<file path="config.mk">
export PLATFORM = asap7
export DESIGN_NAME = seq_comparator
export DESIGN_NICKNAME = d
export VERILOG_FILES = /design/src/rtl/seq_comparator.sv
export SDC_FILE = /design/constraint.sdc
export NUM_CORES = 1
export LEC_CHECK = 0
export ABC_AREA = 1
export BUFFER_PORTS_ARGS = -buffer_cell BUFx4_ASAP7_75t_R
export CELL_PAD_IN_SITES_DETAIL_PLACEMENT = 0
export CELL_PAD_IN_SITES_GLOBAL_PLACEMENT = 1
export CORE_MARGIN = 1
export CORE_UTILIZATION = 42
export CORNER = TC
export CTS_CLUSTER_SIZE = 30
export DETAILED_ROUTE_END_ITERATION = 8
export PLACE_DENSITY = 0.89
export SYNTH_ARGS = -nofsm -noshare
export SYNTH_HDL_FRONTEND = slang
export SYNTH_SLANG_ARGS = --single-unit
</file>
<file path="constraint.sdc">
# times in ps, capacitances in fF
create_clock -name clock -period 220 [get_ports clock]
set_clock_uncertainty 10 [all_clocks]
set_input_delay 44 -clock clock [delete_from_list [all_inputs] [get_ports clock]]
set_output_delay 44 -clock clock [all_outputs]
set_load 2 [all_outputs]
</file>
<file path="src/rtl/seq_comparator.sv">
// rtl/seq_comparator.sv - multi-cycle MSB-first magnitude/equality comparator
// Optional SEQ_CMP_EARLY_EXIT_EN: leave SCAN on the first differing chunk instead of after N chunks.
module seq_comparator #(
  parameter int WIDTH = 32,
  parameter int CHUNK = 4
) (
  input  logic             clock,
  input  logic             reset,
  input  logic             in_valid,
  output logic             in_ready,
  input  logic [WIDTH-1:0] a,
  input  logic [WIDTH-1:0] b,
  input  logic             is_signed,
  output logic             out_valid,
  input  logic             out_ready,
  output logic             neq,
  output logic             lt
);

  localparam int N  = WIDTH / CHUNK;
  localparam int CW = $clog2(N + 1);

  typedef enum logic [1:0] {IDLE, SCAN, DONE} state_t;

  state_t           state, state_nx;
  logic [WIDTH-1:0] sa, sb;
  logic [CW-1:0]    count;
  logic             decided;
  logic [CHUNK-1:0] ca, cb;
  logic             differ;
  logic             last;

  assign ca        = sa[WIDTH-1 -: CHUNK];
  assign cb        = sb[WIDTH-1 -: CHUNK];
  assign differ    = (ca != cb);
  assign last      = (count == CW'(N - 1));
  assign in_ready  = (state == IDLE);
  assign out_valid = (state == DONE);

  always_comb begin
    state_nx = state;
    case (state)
      IDLE: if (in_valid) state_nx = SCAN;
      SCAN: begin
`ifdef SEQ_CMP_EARLY_EXIT_EN
        if (last || (!decided && differ)) state_nx = DONE;
`else
        if (last) state_nx = DONE;
`endif
      end
      DONE: if (out_ready) state_nx = IDLE;
      default: state_nx = IDLE;
    endcase
  end

  always_ff @(posedge clock or posedge reset) begin
    if (reset) begin
      state   <= IDLE;
      sa      <= '0;
      sb      <= '0;
      count   <= '0;
      decided <= 1'b0;
      neq     <= 1'b0;
      lt      <= 1'b0;
    end else begin
      state <= state_nx;
      case (state)
        IDLE: begin
          if (in_valid) begin
            // Flipping the sign bits maps two's-complement order onto unsigned order.
            sa             <= a;
            sb             <= b;
            sa[WIDTH-1]    <= a[WIDTH-1] ^ is_signed;
            sb[WIDTH-1]    <= b[WIDTH-1] ^ is_signed;
            count          <= '0;
            decided        <= 1'b0;
            neq            <= 1'b0;
            lt             <= 1'b0;
          end
        end
        SCAN: begin
          sa    <= sa << CHUNK;
          sb    <= sb << CHUNK;
          count <= count + CW'(1);
          if (!decided && differ) begin
            decided <= 1'b1;
            neq     <= 1'b1;
            lt      <= (ca < cb);
          end
        end
        default: ;
      endcase
    end
  end

endmodule
</file>
<file path="asap7_excerpts/config.mk">
# From asap7/config.mk (excerpt)
# A value set with ?= is a default, which the design's own settings replace.
export DONT_USE_CELLS          = *x1p*_ASAP7* *xp*_ASAP7*
export DONT_USE_CELLS          += SDF* ICG*
export IO_PLACER_H             ?= M4
export IO_PLACER_V             ?= M5
export MIN_ROUTING_LAYER       ?= M2
export MIN_CLK_ROUTING_LAYER   ?= M4
export MAX_ROUTING_LAYER       ?= M7
</file>
<file path="asap7_excerpts/tech.lef">
# From asap7/lef/asap7_tech_1x_201209.lef (excerpt)
LAYER M2
  TYPE ROUTING ;
  DIRECTION HORIZONTAL ;
  WIDTH 0.018 ;
  PITCH 0.045 0.036 ;
END M2
LAYER M3
  TYPE ROUTING ;
  DIRECTION VERTICAL ;
  PITCH 0.036 ;
  WIDTH 0.018 ;
END M3
LAYER M4
  TYPE ROUTING ;
  DIRECTION HORIZONTAL ;
  PITCH 0.048 ;
  WIDTH 0.024 ;
END M4
LAYER M5
  TYPE ROUTING ;
  DIRECTION VERTICAL ;
  PITCH 0.048 ;
  WIDTH 0.024 ;
END M5
LAYER M6
  TYPE ROUTING ;
  DIRECTION HORIZONTAL ;
  PITCH 0.064 ;
  WIDTH 0.032 ;
END M6
LAYER M7
  TYPE ROUTING ;
  DIRECTION VERTICAL ;
  PITCH 0.064 ;
  WIDTH 0.032 ;
  TYPE ROUTING ;
  DIRECTION VERTICAL ;
END M7
# From asap7/lef/asap7sc7p5t_28_R_1x_220121a.lef (excerpt)
SITE asap7sc7p5t
  CLASS CORE ;
  SIZE 0.054 BY 0.270 ;
END asap7sc7p5t
</file>
<file path="asap7_excerpts/setRC.tcl">
# From asap7/setRC.tcl (excerpt)
# kohm/um and fF/um, for estimates until the routed wires are extracted.
set_layer_rc -layer M2 -resistance 4.62311E-02 -capacitance 1.84542E-01
set_layer_rc -layer M3 -resistance 3.63251E-02 -capacitance 1.53955E-01
set_layer_rc -layer M4 -resistance 2.03083E-02 -capacitance 1.89434E-01
set_layer_rc -layer M5 -resistance 1.93005E-02 -capacitance 1.71593E-01
set_layer_rc -layer M6 -resistance 1.18619E-02 -capacitance 1.76146E-01
set_layer_rc -layer M7 -resistance 1.25311E-02 -capacitance 1.47030E-01
set_wire_rc -signal -resistance 3.23151E-02 -capacitance 1.73323E-01
set_wire_rc -clock -resistance 5.13971E-02 -capacitance 1.44549E-01
</file>
<file path="asap7_excerpts/cells.lib">
/* Parts of the Liberty data used for synthesis and timing (excerpt, values as in the source). It
   holds, for a selection of cell families, the type with the most total area after synthesis of run
   1. Some cells of the worst setup path after synthesis of run 1 are included. Some of that path's
   arcs have their delay table, with only the index points near the path's slews and loads. Where
   several tables fit an arc's edges, the slowest sets its delay; tables that set no delay on this
   path are left out. Further tables are examples, with their first few index points only. All files
   have the units and conditions of the first. Other cells, attributes and tables are omitted. */
/* asap7/lib/NLDM/asap7sc7p5t_AO_RVT_TT_nldm_211120.lib.gz */
library (asap7sc7p5t_AO_RVT_TT_nldm_211120) {
  delay_model : table_lookup;
  capacitive_load_unit (1,ff);
  leakage_power_unit : "1pW";
  time_unit : "1ps";
  voltage_unit : "1V";
  nom_temperature : 25;
  nom_voltage : 0.7;
  operating_conditions (PVT_0P7V_25C) {
    process : 1;
    temperature : 25;
    voltage : 0.7;
  }
  lu_table_template (delay_template_7x7_x1) {
    variable_1 : input_net_transition;
    variable_2 : total_output_net_capacitance;
  }
  cell (AO21x1_ASAP7_75t_R) {
    area : 0.08748;
    pin (Y) {
      direction : output;
      function : "(A1 * A2) + (B)";
      timing () {
        related_pin : "B";
        timing_sense : positive_unate;
        timing_type : combinational;
        when : "(!A1 * A2)";
        cell_fall (delay_template_7x7_x1) {
          index_1 ("10, 20");
          index_2 ("0.72, 1.44, 2.88");
          values ( \
            "22.0584, 25.1099, 30.3734", \
            "24.6174, 27.6486, 32.9208" \
          );
        }
      }
    }
    pin (A1) {
      direction : input;
      capacitance : 0.556025;
    }
    pin (A2) {
      direction : input;
      capacitance : 0.57002;
    }
    pin (B) {
      direction : input;
      capacitance : 0.570737;
    }
  }
  cell (AOI21x1_ASAP7_75t_R) {
    area : 0.11664;
    leakage_power () {
      value : 126.959;
    }
    pin (Y) {
      direction : output;
      function : "(!A1 * !B) + (!A2 * !B)";
    }
    pin (A1) {
      direction : input;
      capacitance : 1.11252;
    }
    pin (A2) {
      direction : input;
      capacitance : 0.963289;
    }
    pin (B) {
      direction : input;
      capacitance : 1.13437;
    }
  }
}
/* asap7/lib/NLDM/asap7sc7p5t_INVBUF_RVT_TT_nldm_220122.lib.gz */
library (asap7sc7p5t_INVBUF_RVT_TT_nldm_211120) {
  lu_table_template (delay_template_7x7_x1) {
    variable_1 : input_net_transition;
    variable_2 : total_output_net_capacitance;
  }
  cell (BUFx6f_ASAP7_75t_R) {
    area : 0.1458;
    pin (Y) {
      direction : output;
      function : "A";
      timing () {
        related_pin : "A";
        timing_sense : positive_unate;
        timing_type : combinational;
        cell_fall (delay_template_7x7_x1) {
          index_1 ("10, 20");
          index_2 ("2.88, 5.76, 11.52, 23.04");
          values ( \
            "17.6858, 19.9362, 23.7036, 30.4251", \
            "21.2604, 23.4789, 27.2467, 33.9522" \
          );
        }
      }
    }
    pin (A) {
      direction : input;
      capacitance : 1.20287;
    }
  }
  cell (INVx1_ASAP7_75t_R) {
    area : 0.04374;
    leakage_power () {
      value : 51.1588;
    }
    pin (Y) {
      direction : output;
      function : "!A";
    }
    pin (A) {
      direction : input;
      capacitance : 0.619928;
    }
  }
  cell (INVx2_ASAP7_75t_R) {
    area : 0.05832;
    pin (Y) {
      direction : output;
      function : "!A";
      timing () {
        related_pin : "A";
        timing_sense : negative_unate;
        timing_type : combinational;
        cell_fall (delay_template_7x7_x1) {
          index_1 ("40, 80");
          index_2 ("1.44, 2.88");
          values ( \
            "12.5998, 17.2747", \
            "16.4394, 22.9061" \
          );
        }
      }
    }
    pin (A) {
      direction : input;
      capacitance : 1.19281;
    }
  }
}
/* asap7/lib/NLDM/asap7sc7p5t_SEQ_RVT_TT_nldm_220123.lib */
library (asap7sc7p5t_SEQ_RVT_TT_nldm_220123) {
  lu_table_template (delay_template_7x7) {
    variable_1 : input_net_transition;
    variable_2 : total_output_net_capacitance;
  }
  power_lut_template (passive_power_template_7x1) {
    variable_1 : input_transition_time;
  }
  cell (DFFASRHQNx1_ASAP7_75t_R) {
    area : 0.37908;
    leakage_power () {
      value : 288.555;
    }
    pin (QN) {
      direction : output;
      function : "IQN";
      timing () {
        related_pin : "CLK";
        timing_sense : non_unate;
        timing_type : rising_edge;
        cell_rise (delay_template_7x7) {
          index_1 ("5, 10");
          index_2 ("2.88, 5.76");
          values ( \
            "65.0016, 79.1087", \
            "66.7304, 80.8384" \
          );
        }
      }
    }
    pin (CLK) {
      direction : input;
      capacitance : 0.462899;
      internal_power () {
        when : "(!D * !RESETN * !SETN * !QN)";
        rise_power (passive_power_template_7x1) {
          index_1 ("5, 10, 20");
          values ( \
            "0.267014, 0.264108, 0.259228" \
          );
        }
      }
    }
    pin (D) {
      direction : input;
      capacitance : 0.561679;
    }
    pin (RESETN) {
      direction : input;
      capacitance : 0.73979;
    }
    pin (SETN) {
      direction : input;
      capacitance : 1.07945;
    }
    ff (IQN,IQNN) {
      clear : "!SETN";
      clocked_on : "CLK";
      next_state : "!D";
      preset : "!RESETN";
    }
  }
}
/* asap7/lib/NLDM/asap7sc7p5t_SIMPLE_RVT_TT_nldm_211120.lib.gz */
library (asap7sc7p5t_SIMPLE_RVT_TT_nldm_211120) {
  lu_table_template (delay_template_7x7_x1) {
    variable_1 : input_net_transition;
    variable_2 : total_output_net_capacitance;
  }
  cell (AND2x2_ASAP7_75t_R) {
    area : 0.08748;
    leakage_power () {
      value : 149.786;
    }
    pin (Y) {
      direction : output;
      function : "(A * B)";
      timing () {
        related_pin : "B";
        timing_sense : positive_unate;
        timing_type : combinational;
        cell_fall (delay_template_7x7_x1) {
          index_1 ("10, 20");
          index_2 ("1.44, 2.88");
          values ( \
            "20.6979, 23.8095", \
            "24.3725, 27.4639" \
          );
        }
      }
    }
    pin (A) {
      direction : input;
      capacitance : 0.483326;
    }
    pin (B) {
      direction : input;
      capacitance : 0.526322;
    }
  }
  cell (NOR2x1_ASAP7_75t_R) {
    area : 0.08748;
    leakage_power () {
      value : 82.0628;
    }
    pin (Y) {
      direction : output;
      function : "(!A * !B)";
    }
    pin (A) {
      direction : input;
      capacitance : 1.00136;
    }
    pin (B) {
      direction : input;
      capacitance : 1.01718;
    }
  }
}
</file>
== Yosys cells after proc, flatten, opt, wreduce, memory -nomap -nowiden ==
Cells that the tools add are included.

* Register bits after elaboration: 72
* Output and inout bits: 4
* Input bits: 69

* Eq/ne operators: 8
* Multiplexer cells: 15
* Reductions and logical operators: 7
* Add/sub/neg operators: 1
* Bitwise operators: 2
* Magnitude comparators: 1

{| class="wikitable"
|+ Operator list
! cell !! number
|-
| case mux 32 bit (2 select lines) || 2
|-
| two-way mux 32 bit || 2
|-
| case mux 4 bit (2 select lines) || 1
|-
| two-way mux 2 bit || 3
|-
| != test 2 bit, second input constant || 3
|-
| case mux 2 bit (3 select lines) || 1
|-
| AND reduction 3 bit || 2
|-
| adder 4 x 1 -> 4 bit, second input constant || 1
|-
| == test 4 x 3 -> 1 bit, second input constant || 1
|-
| less-than comparator 4 bit || 1
|-
| two-way mux 4 bit || 1
|-
| != test 4 bit || 1
|-
| case mux 1 bit (2 select lines) || 2
|-
| two-way mux 1 bit || 3
|-
| == test 2 x 1 -> 1 bit, second input constant || 1
|-
| == test 2 bit, second input constant || 1
|-
| logical NOT 2 bit || 1
|-
| != test 2 x 1 -> 1 bit, second input constant || 1
|-
| AND reduction 2 bit || 1
|-
| nonzero test 2 bit || 1
|-
| bitwise XOR 1 bit || 2
|-
| logical AND 1 bit || 1
|-
| logical NOT 1 bit || 1
|}

== Logic depth before layout (Yosys ltp) ==
Gate-level depths: netlist of run 1.

* Depth in word-level cells: 4
* Gate-level depth with buffers: 7
* Gate-level depth less buffers: 7

== Least setup slack after synthesis of run 1 ==
OpenSTA, ideal clock, no wires.

* Path kind: register -> register
* Start: reg state[1]
* End: reg sb[24]
* Data arrival time: 199.5 ps
* Stages on the path, launching flop included: 8
* Library setup time: 22.4 ps
* Slack: -12.0 ps
* Period minus slack after synthesis: 232.0 ps
* Cell sequence: DFFASRHQNx1 INVx2 AO21x1 BUFx6f BUFx12f BUFx6f AND2x2 AOI21x1

* Cells in the longest elaborated chain, start to end: 3
* Elaborated cells on any way between the ends: 6
* Those cells by class: eq/ne (2); mux (1); reduce/logical (3)

{| class="wikitable"
|+ Ends and longest elaborated chain
! what !! RTL line !! RTL
|-
| start, declared || 25 || <nowiki>state_t state, state_nx;</nowiki>
|-
| start signal, assigned || 66 || <nowiki>state <= state_nx;</nowiki>
|-
| == test 2 x 1 -> 1 bit or logical NOT 2 bit (tied branches) || 67 || <nowiki>case (state)</nowiki>
|-
| nonzero test 2 bit (no line) or != test 2 bit (tied branches) || - ||
|-
| AND reduction 2 bit (no line) || - ||
|-
| end signal, assigned by index || 74 || <nowiki>sb[WIDTH-1] <= b[WIDTH-1] ^ is_signed;</nowiki>
|-
| end signal, assigned || 83 || <nowiki>sb <= sb << CHUNK;</nowiki>
|-
| end, declared || 26 || <nowiki>logic [WIDTH-1:0] sa, sb;</nowiki>
|}

Several ways; a longest one is shown, not always the timed one.
A chain may end at the register's enable or synchronous reset.

== Final worst setup path of run 1 ==
* Start: reg state[0]
* End: out out_valid

* Cells in the longest elaborated chain, start to end: 1

{| class="wikitable"
|+ Ends and longest elaborated chain
! what !! RTL line !! RTL
|-
| == test 2 bit || 38 || <nowiki>assign out_valid = (state == DONE);</nowiki>
|-
| end, declared || 14 || <nowiki>output logic out_valid,</nowiki>
|}

No other way between the ends.

== The excerpt's cells in the synthesized netlist of run 1 ==
{| class="wikitable"
|+ Cells by type
! cell type !! number !! area (µm²)
|-
| DFFASRHQNx1 || 72 || 27.294
|-
| AOI21x1 || 54 || 6.299
|-
| NOR2x1 || 62 || 5.424
|-
| AO21x1 || 59 || 5.161
|-
| AND2x2 || 52 || 4.549
|-
| INVx1 || 24 || 1.050
|-
| BUFx6f || 5 || 0.729
|-
| INVx2 || 2 || 0.117
|-
| other types (17) || 71 || 8.004
|-
| all cells || 401 || 58.626
|}

== Worst setup path after synthesis of run 1, arc by arc ==
OpenSTA, ideal clock, no wires.

* Path kind: register -> register
* Clock arrival at the launching flip-flop: 0.0 ps

{| class="wikitable"
|+ Arcs
! cell type !! arc !! edge in and out !! input slew (ps) !! load (fF) !! cell delay (ps)
|-
| DFFASRHQNx1 || CLK->QN || rise->rise || 0.0 || 3.23 || 65.0
|-
| INVx2 || A->Y || rise->fall || 42.2 || 2.61 || 16.7
|-
| AO21x1 || B->Y || fall->fall || 18.4 || 1.20 || 26.2
|-
| BUFx6f || A->Y || fall->fall || 13.0 || 6.25 || 21.3
|-
| BUFx12f || A->Y || fall->fall || 11.8 || 8.53 || 19.9
|-
| BUFx6f || A->Y || fall->fall || 10.3 || 4.87 || 19.4
|-
| AND2x2 || B->Y || fall->fall || 10.2 || 1.13 || 20.1
|-
| AOI21x1 || B->Y || fall->rise || 9.4 || 0.56 || 10.9
|}

* Data arrival time: 199.5 ps
* Required time: 187.6 ps
* Slack: -12.0 ps

==> out/summary.txt, run 1 <==
CP startpoint kind: flop
Max Cap Viol: 0
Hold path start: out_ready
Final hold viol count: 0
Multi-input gate area: 30.72 um2
Clk slew on worst S/H paths: 24 ps
Final wirelength: 1234 um
Fillers: 648
CTS tree: built
Critical path origin: state[0]
Worst path cell trace: BUFx3, INVx3, NOR2x2, BUFx6f
Worst path required time: 166 ps
Drt drc: 0
H-Tree Depth: 3
Port bufs: 72
Total die area: 190.8 um2
Final cycle utilization of the critical path: 114.3%
Total Neg Setup Slack: -1272 ps
Status: finished with violations
Layout cell share with drive strength beyond 1: 47.65%
Crit. End Element: output pin
Vias in the first global route: 4228
Max VDD drop: 10.08 mV
Maximum number of pins on one net before global-route repair: 72
Netlist cell types: 25
TritonCTS Sinks: 72
Worst r2r src: state[1]
Fin worst setup slack: -31.47 ps
Critical path class: flop to output pin
Worst setup endpoint: out_valid
Max-slew violation count: 0
Row cnt: 43
Gr ovfl total: 0
Worst Hold Class: input pin to flop
WL/cell: 1.809 um
Dpl hpwl: 866.1 um
CTS Buffer Depth: 2
Crit path max fanout: 3
Total power draw: 0.002630 W
Setup WS pre-CTS: -8.722 ps
Via count: 4212
Initial Util: 42.90%
Unrepaired setup endpoints after global routing: yes
Reg2reg end: sa[24]
Critical Path Slowest Stage Cell: DFFASRHQNx1
Register area: 27.29 um2
CP peak stage delay: 64 ps
Worst Path Buf+Inv: 3
I/O pins: 73
Drt pass-1 iters: 3
Share of the yosys chip area belonging to registers: 46.56%
Root buffer cell: BUFx4
Cells after synthesis: 401
Crit path time final: 251.5 ps
Worst R2R Path Depth: 8
Diode count: 0
CP Depth: 4
DIE WIDTH: 13.81 um
PwrDens: 31680 nW/um2
R2R Setup Slk: -25 ps
Fin nets: 660
Syn_area_per_cell: 0.1462 um2
Via/cell ratio: 6.176
Rel. slew slack: 51.64%
CP top delay family: flip-flops
Failing checks: setup timing
Yosys reg bits: 72
First-pass GRT wire length: 1989 um
Syn. warnings: 1
Synth Cell Area: 58.63 um2
DIE HEIGHT: 13.81 um
WHS Path Cells: 3
Initial DRC Count: 65
Post-DRT Antenna Nets: 0
Setup violators final: 66
Num CTS Buffers: 9
Tightest Pin Transition: 154.8 ps
Hold slack: 5.537 ps
Arrival time worst endpoint: 197 ps
Area Growth Syn to Fin: 41.61%
F_max: 3977 MHz
Pleak: 65.91 nW
Clock latency on the worst-skew pair: 63 ps
Final GP Congestion: 0.5421
Core footprint: 136.7 um2
Global Route Usage Sum: 8.063%
-- synthesized netlist by cell type, drive strengths merged --
cell type | number | share of area (%)
DFFASRHQN | 72 | 47
NOR2 | 63 | 9.5
AO21 | 59 | 8.8
AOI21 | 54 | 11
AND2 | 52 | 7.8
INV | 27 | 2.1
BUF | 26 | 4.7
NAND2 | 11 | 1.6
AO32 | 9 | 1.8
XOR2 | 6 | 1.6
OA21 | 5 | 0.87
XNOR2 | 4 | 1.1
AOI211 | 3 | 0.90
OAI21 | 3 | 0.60
OAI22 | 3 | 0.75
AND3 | 2 | 0.30
MAJ | 1 | 0.22
TIEHI | 1 | 0.075
-- how the worst min path moves through the flow --
stage / to / slack (ps)
final: state[1] / 6
after floorplan: sa[0] / 44
after global routing: state[1] / 3
after detailed placement: sb[6] / 42
after CTS: state[1] / 3
after global placement: sb[6] / 42
-- state kept, by name (all words and copies together) (netlist names) --
name and flops:
state 2, decided 1, count 4, lt 1, sb 32, sa 32
-- final cells by class --
class / count / area share [%]
Clock buffer: 14 / 1.914
Clock inverter: 2 / 0.1756
Inverter: 27 / 1.686
Multi-Input combinational cell: 275 / 37.00
Sequential cell: 72 / 32.88
Tap cell: 86 / 3.021
Tie cell: 72 / 3.793
Timing Repair Buffer: 134 / 19.53
-- through the flow --
step	instances	util, %	area, um2
final	682	60.74	83.02
after global placement	639	53.46	73.06
after CTS	679	59.35	81.11
after global routing	682	60.74	83.02
after floorplan	472	-	61.89
after detailed placement	639	53.46	73.06
-- worst register-to-register path, stage delays in order (launching register included) --
cell and delay, ps:
DFFASRHQNx1 62, BUFx3 23, INVx3 8, NOR2x2 21, BUFx6f 30, BUFx12f 25, NOR2x2 13, AO21x1 24
AOI21x1 12
-- what timing repair did --
| item | 4_1_cts | 5_1_grt |
|---|---|---|
| hold endpoints to repair | 9 | 0 |
| pin swaps | 4 | 9 |
| gates resized for setup | 80 | 31 |
| gates cloned | 7 | 1 |
| endpoints found under the setup margin | 55 | 70 |
| setup buffers | 7 | 2 |
| hold buffers | 10 | 0 |
-- report_power, final --
part / internal, W / switching, W / leakage [nW]
clock: 0.000131 / 0.000135 / 2.08
sequential: 0.000656 / 0.000117 / 12.9
combinational: 0.000833 / 0.000757 / 50.9
total: 0.00162 / 0.00101 / 65.9
-- per-layer routing --
layer	wire, um	vias up	GRT usage (%)
M3	625	202	15.83
M7	0	-	0
M5	68	2	3.829
M2	455	2322	17.98
M1	-	1623	-
M4	84	63	2.000
M6	0	0	0
-- placed cells by master (no fill, tap or decap), types with 5 or more instances in the layout --
cell type    count
XOR2x2           6
AOI21x1         54
TIEHIx1         72
OA21x2           5
AND2x2          51
DFFASRHQNx1     72
BUFx3           20
AO32x1           9
NOR2x2          56
BUFx4           77
AO21x1          58
BUFx12f         15
BUFx4f           7
BUFx2           12
NAND2x1         11
BUFx6f          14
INVx1           19
NOR2x1           7
-- cell families (layout without fill, tap and decap cells) --
| group | count (synthesis) | count (layout) | share of synthesized area (%) |
|---|---|---|---|
| compound gates | 136 | 136 | 24.45 |
| xor+xnor | 10 | 10 | 2.736 |
| fa+ha+maj | 1 | 1 | 0.2238 |
| buf+inv | 53 | 177 | 6.764 |
| flops | 72 | 72 | 46.56 |
| other cells | 1 | 72 | 0.07461 |
| simple gates | 128 | 128 | 19.20 |
(Power assumes the default switching activity.)
==> run 2, diff against run 1 <==
--- a/config.mk
+++ b/config.mk
@@ -15,6 +15,7 @@
 export CTS_CLUSTER_SIZE = 30
 export DETAILED_ROUTE_END_ITERATION = 8
 export PLACE_DENSITY = 0.89
+export RECOVER_POWER = 25
 export SYNTH_ARGS = -nofsm -noshare
 export SYNTH_HDL_FRONTEND = slang
 export SYNTH_SLANG_ARGS = --single-unit
==> run 2 against run 1 <==
The run ends with slew limit, setup timing unresolved. Count of clock-buffer cells in the layout unchanged. Fmax hardly changed. Power is essentially flat. Design area down 0.11%. Wire length hardly changed. Clock power hardly changed. Die area unchanged. First-iteration DRC count increased by 46%. Setup slack lost 0.18 ps. Critical path depth is the same. Largest power group unchanged.
==> out/summary.txt, run 2 (synthesized netlist as in run 1, its figures left out) <==
R2R Setup Slk: -25 ps (about the same)
Worst path required time: 166 ps (about the same)
Num CTS Buffers: 9 (unchanged)
Pleak: 65.75 nW (-0.25%)
WL/cell: 1.811 um (about the same)
WL M2: 449 um (-1.3%)
Rel. slew slack: -3.164% (-55 points)
Top flop regs: sa x32, sb x32, count x4
Max VDD drop: 10.07 mV (about the same)
CTS Buffer Depth: 2 (unchanged)
Final GP Congestion: 0.5421 (unchanged)
H-Tree Depth: 3 (unchanged)
Dpl hpwl: 866.1 um (unchanged)
Row cnt: 43 (unchanged)
Crit path max fanout: 3 (unchanged)
Fin worst setup slack: -31.65 ps (-0.1813 ps)
Diode count: 0 (unchanged)
Commonest cells after routing, fill and taps aside: BUFx4 (77), DFFASRHQNx1 (72), TIEHIx1 (72)
CP startpoint kind: flop
Clk slew on worst S/H paths: 24 ps (about the same)
Total Neg Setup Slack: -1298 ps (-25.83 ps)
TritonCTS Sinks: 72 (unchanged)
Most common cell after layout, fill and taps aside: BUFx4
DIE WIDTH: 13.81 um (unchanged)
Post-DRT Antenna Nets: 0 (unchanged)
F_max: 3974 MHz (about the same)
Reg2reg end: sa[24]
Port bufs: 72 (unchanged)
Unrepaired setup endpoints after global routing: yes
Arrival time worst endpoint: 198 ps (about the same)
Post-layout instance area: 82.93 um2 (-0.11%)
Worst R2R Path Depth: 8 (unchanged)
Fillers: 650 (+0.31%)
Maximum number of pins on one net before global-route repair: 72 (unchanged)
First-pass GRT wire length: 1989 um (unchanged)
PwrDens: 31710 nW/um2 (about the same)
I/O pins: 73 (unchanged)
Max-slew violation count: 72 (+72)
Crit. End Element: output pin
Root buffer cell: BUFx4
DIE HEIGHT: 13.81 um (unchanged)
M3 routed WL: 632 um (+1.1%)
Final wirelength: 1235 um (about the same)
Drt drc: 0 (unchanged)
Max Cap Viol: 0 (unchanged)
Failing checks: slew limit, setup timing
Final hold viol count: 0 (unchanged)
Hold path start: out_ready
Total die area: 190.8 um2 (unchanged)
Status: finished with violations
Vias in the first global route: 4228 (unchanged)
Post-DP Area: 73.06 um2 (unchanged)
Multi-input gate area: 30.72 um2 (unchanged)
Global Route Usage Sum: 8.063% (unchanged)
WL M4: 84 um (unchanged)
Register area: 27.29 um2 (unchanged)
Setup WS pre-CTS: -8.722 ps (unchanged)
Initial DRC Count: 95 (+46%)
Worst Hold Class: input pin to flop
Final cycle utilization of the critical path: 114.4% (about the same)
Core footprint: 136.7 um2 (unchanged)
Area Growth Syn to Fin: 41.46%
Initial Util: 42.90% (unchanged)
Worst r2r src: state[1]
WHS Path Cells: 3 (unchanged)
Crit path time final: 251.6 ps (+0.1813 ps)
CTS tree: built
Hold Path End: state[1]
Clock latency on the worst-skew pair: 63 ps (about the same)
Tightest Pin Transition: 330.1 ps (+175.4 ps)
Via/cell ratio: 6.257 (+1.3%)
Via count: 4267 (+1.3%)
Gr ovfl total: 0 (unchanged)
Fin nets: 660 (unchanged)
Critical path class: flop to output pin
Setup violators final: 66 (unchanged)
Drt pass-1 iters: 2 (-1)
Layout cell share with drive strength beyond 1: 47.48% (-0.17 points)
==> run 2: critical path, cell delays in order (launching register included) <==
cell	delay [ps]
DFFASRHQNx1	64
BUFx3	28
INVx3	11
NOR2x2	12
BUFx6f	19
==> run 2: metrics by stage <==
| stage | util (%) | hold WS (ps) | total power [W] | cells |
|---|---|---|---|---|
| finish | 60.68 | 5.472 | 0.002630 | 682 |
| global route | 60.68 | 2.729 | 0.002721 | 682 |
| CTS | 59.35 | 2.862 | 0.002547 | 679 |
| detailed placement | 53.46 | 42.19 | 0.002050 | 639 |
| floorplan | - | 44.08 | 0.001815 | 472 |
| global placement | 53.46 | 42.33 | 0.002026 | 639 |
==> run 2: worst max-delay path by stage <==
stage                     end  cells past startpoint      from
global route        out_valid                      4  state[0]
finish              out_valid                      4  state[0]
floorplan               sb[4]                      6  state[1]
detailed placement     sa[24]                      6  state[0]
CTS                 out_valid                      4  state[0]
global placement       sa[16]                      6  state[0]
==> run 2: repair_timing <==
action,4_1_cts,5_1_grt
cloned,7,1
hold buffers,10,0
setup buffers,7,2
resized for setup,80,31
hold endpoints to repair,9,0
pin swaps,4,9
endpoints found under the setup margin,55,70
==> run 2: cell type report <==
| type | count | share of cell area (%) |
|---|---|---|
| Clock buffer | 14 | 1.916 |
| Clock inverter | 2 | 0.1758 |
| Inverter | 27 | 1.670 |
| Multi-Input combinational cell | 275 | 37.04 |
| Sequential cell | 72 | 32.91 |
| Tap cell | 86 | 3.024 |
| Tie cell | 72 | 3.797 |
| Timing Repair Buffer | 134 | 19.46 |
==> run 2: report_power, final <==
group | total [W] | internal, W | switching (W)
clock | 0.000266 | 0.000131 | 0.000135
combinational | 0.00159 | 0.000833 | 0.000758
sequential | 0.000774 | 0.000657 | 0.000117
==> run 2: metal layers <==
layer  vias up  track usage, %
M7           -               0
M4          63           2.000
M3         205           15.83
M2        2374           17.98
M6           0               0
M1        1623               -
M5           2           3.829
==> run 3, diff against run 2 <==
--- a/config.mk
+++ b/config.mk
@@ -10,11 +10,11 @@
 export CELL_PAD_IN_SITES_DETAIL_PLACEMENT = 0
 export CELL_PAD_IN_SITES_GLOBAL_PLACEMENT = 1
 export CORE_MARGIN = 1
-export CORE_UTILIZATION = 42
+export CORE_UTILIZATION = 50
 export CORNER = TC
 export CTS_CLUSTER_SIZE = 30
 export DETAILED_ROUTE_END_ITERATION = 8
-export PLACE_DENSITY = 0.89
+export PLACE_DENSITY = 0.95
 export RECOVER_POWER = 25
 export SYNTH_ARGS = -nofsm -noshare
 export SYNTH_HDL_FRONTEND = slang
==> constraint.sdc (replaced) <==
# times in ps, capacitances in fF
create_clock -name clock -period 320 [get_ports clock]
set_clock_uncertainty 10 [all_clocks]
set_input_delay 64 -clock clock [delete_from_list [all_inputs] [get_ports clock]]
set_output_delay 64 -clock clock [all_outputs]
set_load 2 [all_outputs]
==> run 3 against run 2 <==
The run now ends clean. Wire length down 13%. Worst hold slack improved by 15 ps. Non-clock buffer count shrank 54. Critical path depth decreased by 2. Setup slack improved by 47 ps. Combinational power shrank 52%. Sequential power is 30% lower. Design area decreased by 14%. Utilization increased by 2.2 points. First-iteration DRC count shrank 8.4%. Flip-flop and latch count unchanged. Global-route usage up 0.35 points. Largest cell class unchanged.
==> out/summary.txt, run 3 (synthesized netlist as in run 1, its figures left out) <==
Status: complete, no violations
WL/cell: 1.737 um (-4.1%)
DIE HEIGHT: 12.83 um (-7.1%)
Critical path class: flop to output pin
Max Cap Viol: 0 (unchanged)
Worst Hold Class: input pin to flop
Row cnt: 39 (-9.3%)
CTS resizes: 0 (-100%)
Crit path time final: 304.3 ps
Max-slew violation count: 0 (-100%)
Multi-input gate area: 27.34 um2 (-11%)
Final cycle utilization of the critical path: 95.10%
Global Route Usage Sum: 8.418% (+0.35 points)
Fin worst setup slack: 15.68 ps (+47.32 ps)
CTS Buffer Depth: 2 (unchanged)
Unrepaired setup endpoints after global routing: no
F_max: 3286 MHz
Setup Fix Bufs, Post-CTS: 0 (-7)
Worst path required time: 246 ps (+80 ps)
DIE WIDTH: 12.83 um (-7.1%)
Tightest Pin Transition: 228.9 ps (-101.2 ps)
Drt drc: 0 (unchanged)
I/O pins: 73 (unchanged)
Non-Filler Instances: 619 (-9.2%)
Setup WS pre-CTS: 52.06 ps (+60.78 ps)
Total Neg Setup Slack: 0 ps (+1298 ps)
Arrival time worst endpoint: 230 ps (+33 ps)
Fillers: 602 (-7.4%)
Gr ovfl total: 0 (unchanged)
Top flop regs: sa x32, sb x32, count x4
Initial Util: 51.55% (+8.7 points)
Rel. slew slack: 28.47% (+32 points)
CTS tree: built
Area Growth Syn to Fin: 22.01%
Commonest cells after routing, fill and taps aside: BUFx4 (81), DFFASRHQNx1 (72), TIEHIx1 (72)
Final hold viol count: 0 (unchanged)
Placed cell count: 604 (-5.5%)
Root buffer cell: BUFx4
Port bufs: 72 (unchanged)
Crit path max fanout: 9 (+6)
Total die area: 164.6 um2 (-14%)
Vias in the first global route: 3958 (-6.4%)
Crit. End Element: output pin
Clock latency on the worst-skew pair: 62 ps (about the same)
Fin nets: 606 (-8.2%)
Clk slew on worst S/H paths: 23 ps (about the same)
Core footprint: 113.7 um2 (-17%)
H-Tree Depth: 3 (unchanged)
Maximum number of pins on one net before global-route repair: 82 (+14%)
CP startpoint kind: flop
Pleak: 49.88 nW (-24%)
PwrDens: 20950 nW/um2 (-34%)
Layout cell share with drive strength beyond 1: 31.05% (-16 points)
First-pass GRT wire length: 1777 um (-11%)
# hold bufs at CTS: 0 (-10)
CP peak stage delay: 86 ps (+22 ps)
Initial DRC Count: 87 (-8.4%)
Final GP Congestion: 0.5287 (-2.5%)
Post-DRT Antenna Nets: 0 (unchanged)
Via count: 3919 (-8.2%)
Diode count: 0 (unchanged)
TritonCTS Sinks: 72 (unchanged)
Drt pass-1 iters: 3 (+1)
Max VDD drop: 13.76 mV (+37%)
Final wirelength: 1075 um (-13%)
Setup violators final: 0 (-100%)
Worst path cell trace: AND2x2, BUFx4
Dpl hpwl: 774.7 um (-11%)
Post-layout instance area: 71.53 um2 (-14%)
Via/cell ratio: 6.331 (+1.2%)
Critical Path Slowest Stage Cell: DFFASRHQNx1
Num CTS Buffers: 9 (unchanged)
Register area: 27.29 um2 (unchanged)
Post-DP Area: 69.82 um2 (-4.4%)
Most common cell after layout, fill and taps aside: BUFx4
==> run 3: cell types whose count changed in the layout (fill, tap and decap cells not counted), sizes merged <==
| cell | previous run | this run |
|---|---|---|
| INV | 29 | 28 |
| BUF | 148 | 94 |
==> run 3: power breakdown <==
part / switching [W] / internal [W] / total, W
clock: 0.0000899 / 0.000104 / 0.000194
combinational: 0.000401 / 0.000363 / 0.000764
sequential: 0.0000891 / 0.000451 / 0.000540
==> run 3: path summary, 6_finish.rpt <==
path / startpoint / to / slack, ps / cells past startpoint
hold reg to reg: count[3] / count[3] / 49 / 1
max in group asynchronous: reset / sa[4] / 88 / 3
setup / recovery: state[0] / in_ready / 16 / 2
setup reg to reg: state[0] / sa[15] / 31 / 5
hold / removal: a[2] / sa[2] / 20 / 2
min in group asynchronous: reset / sa[15] / 36 / 2
==> run 3: final cells by class <==
| cell class | instances | area share, % |
|---|---|---|
| multi-input cells | 275 | 38.22 |
| flip-flops and latches | 72 | 38.16 |
| repair buffers | 80 | 11.72 |
| tie cells | 72 | 4.403 |
| well taps | 78 | 3.180 |
| clock buffers | 14 | 2.487 |
| inverters | 27 | 1.733 |
| clock inverters | 1 | 0.1019 |
==> run 3: metrics by stage <==
| step | util, % | hold WS (ps) | total power, W |
|---|---|---|---|
| after global routing | 62.90 | 14.71 | 0.001558 |
| after CTS | 63.03 | 12.97 | 0.001501 |
| after detailed placement | 61.40 | 49.79 | 0.001312 |
| after floorplan | - | 46.96 | 0.001244 |
| after global placement | 61.40 | 49.10 | 0.001296 |
| final | 62.90 | 20.18 | 0.001498 |
==> run 3: routing by layer <==
metal  up-vias  wire, um  GRT usage [%]
M1        1514         -              -
M2        2126       387          18.52
M3         220       523          16.37
M4          59        92          2.113
M5           0        72          4.590
M6           0         0              0
M7           -         0              0
==> run 3: critical path, delay by kind of cell, from the launching register on <==
family,cells,cell delay (ps)
flops,1,86
simple gates,1,46
buf+inv,1,35
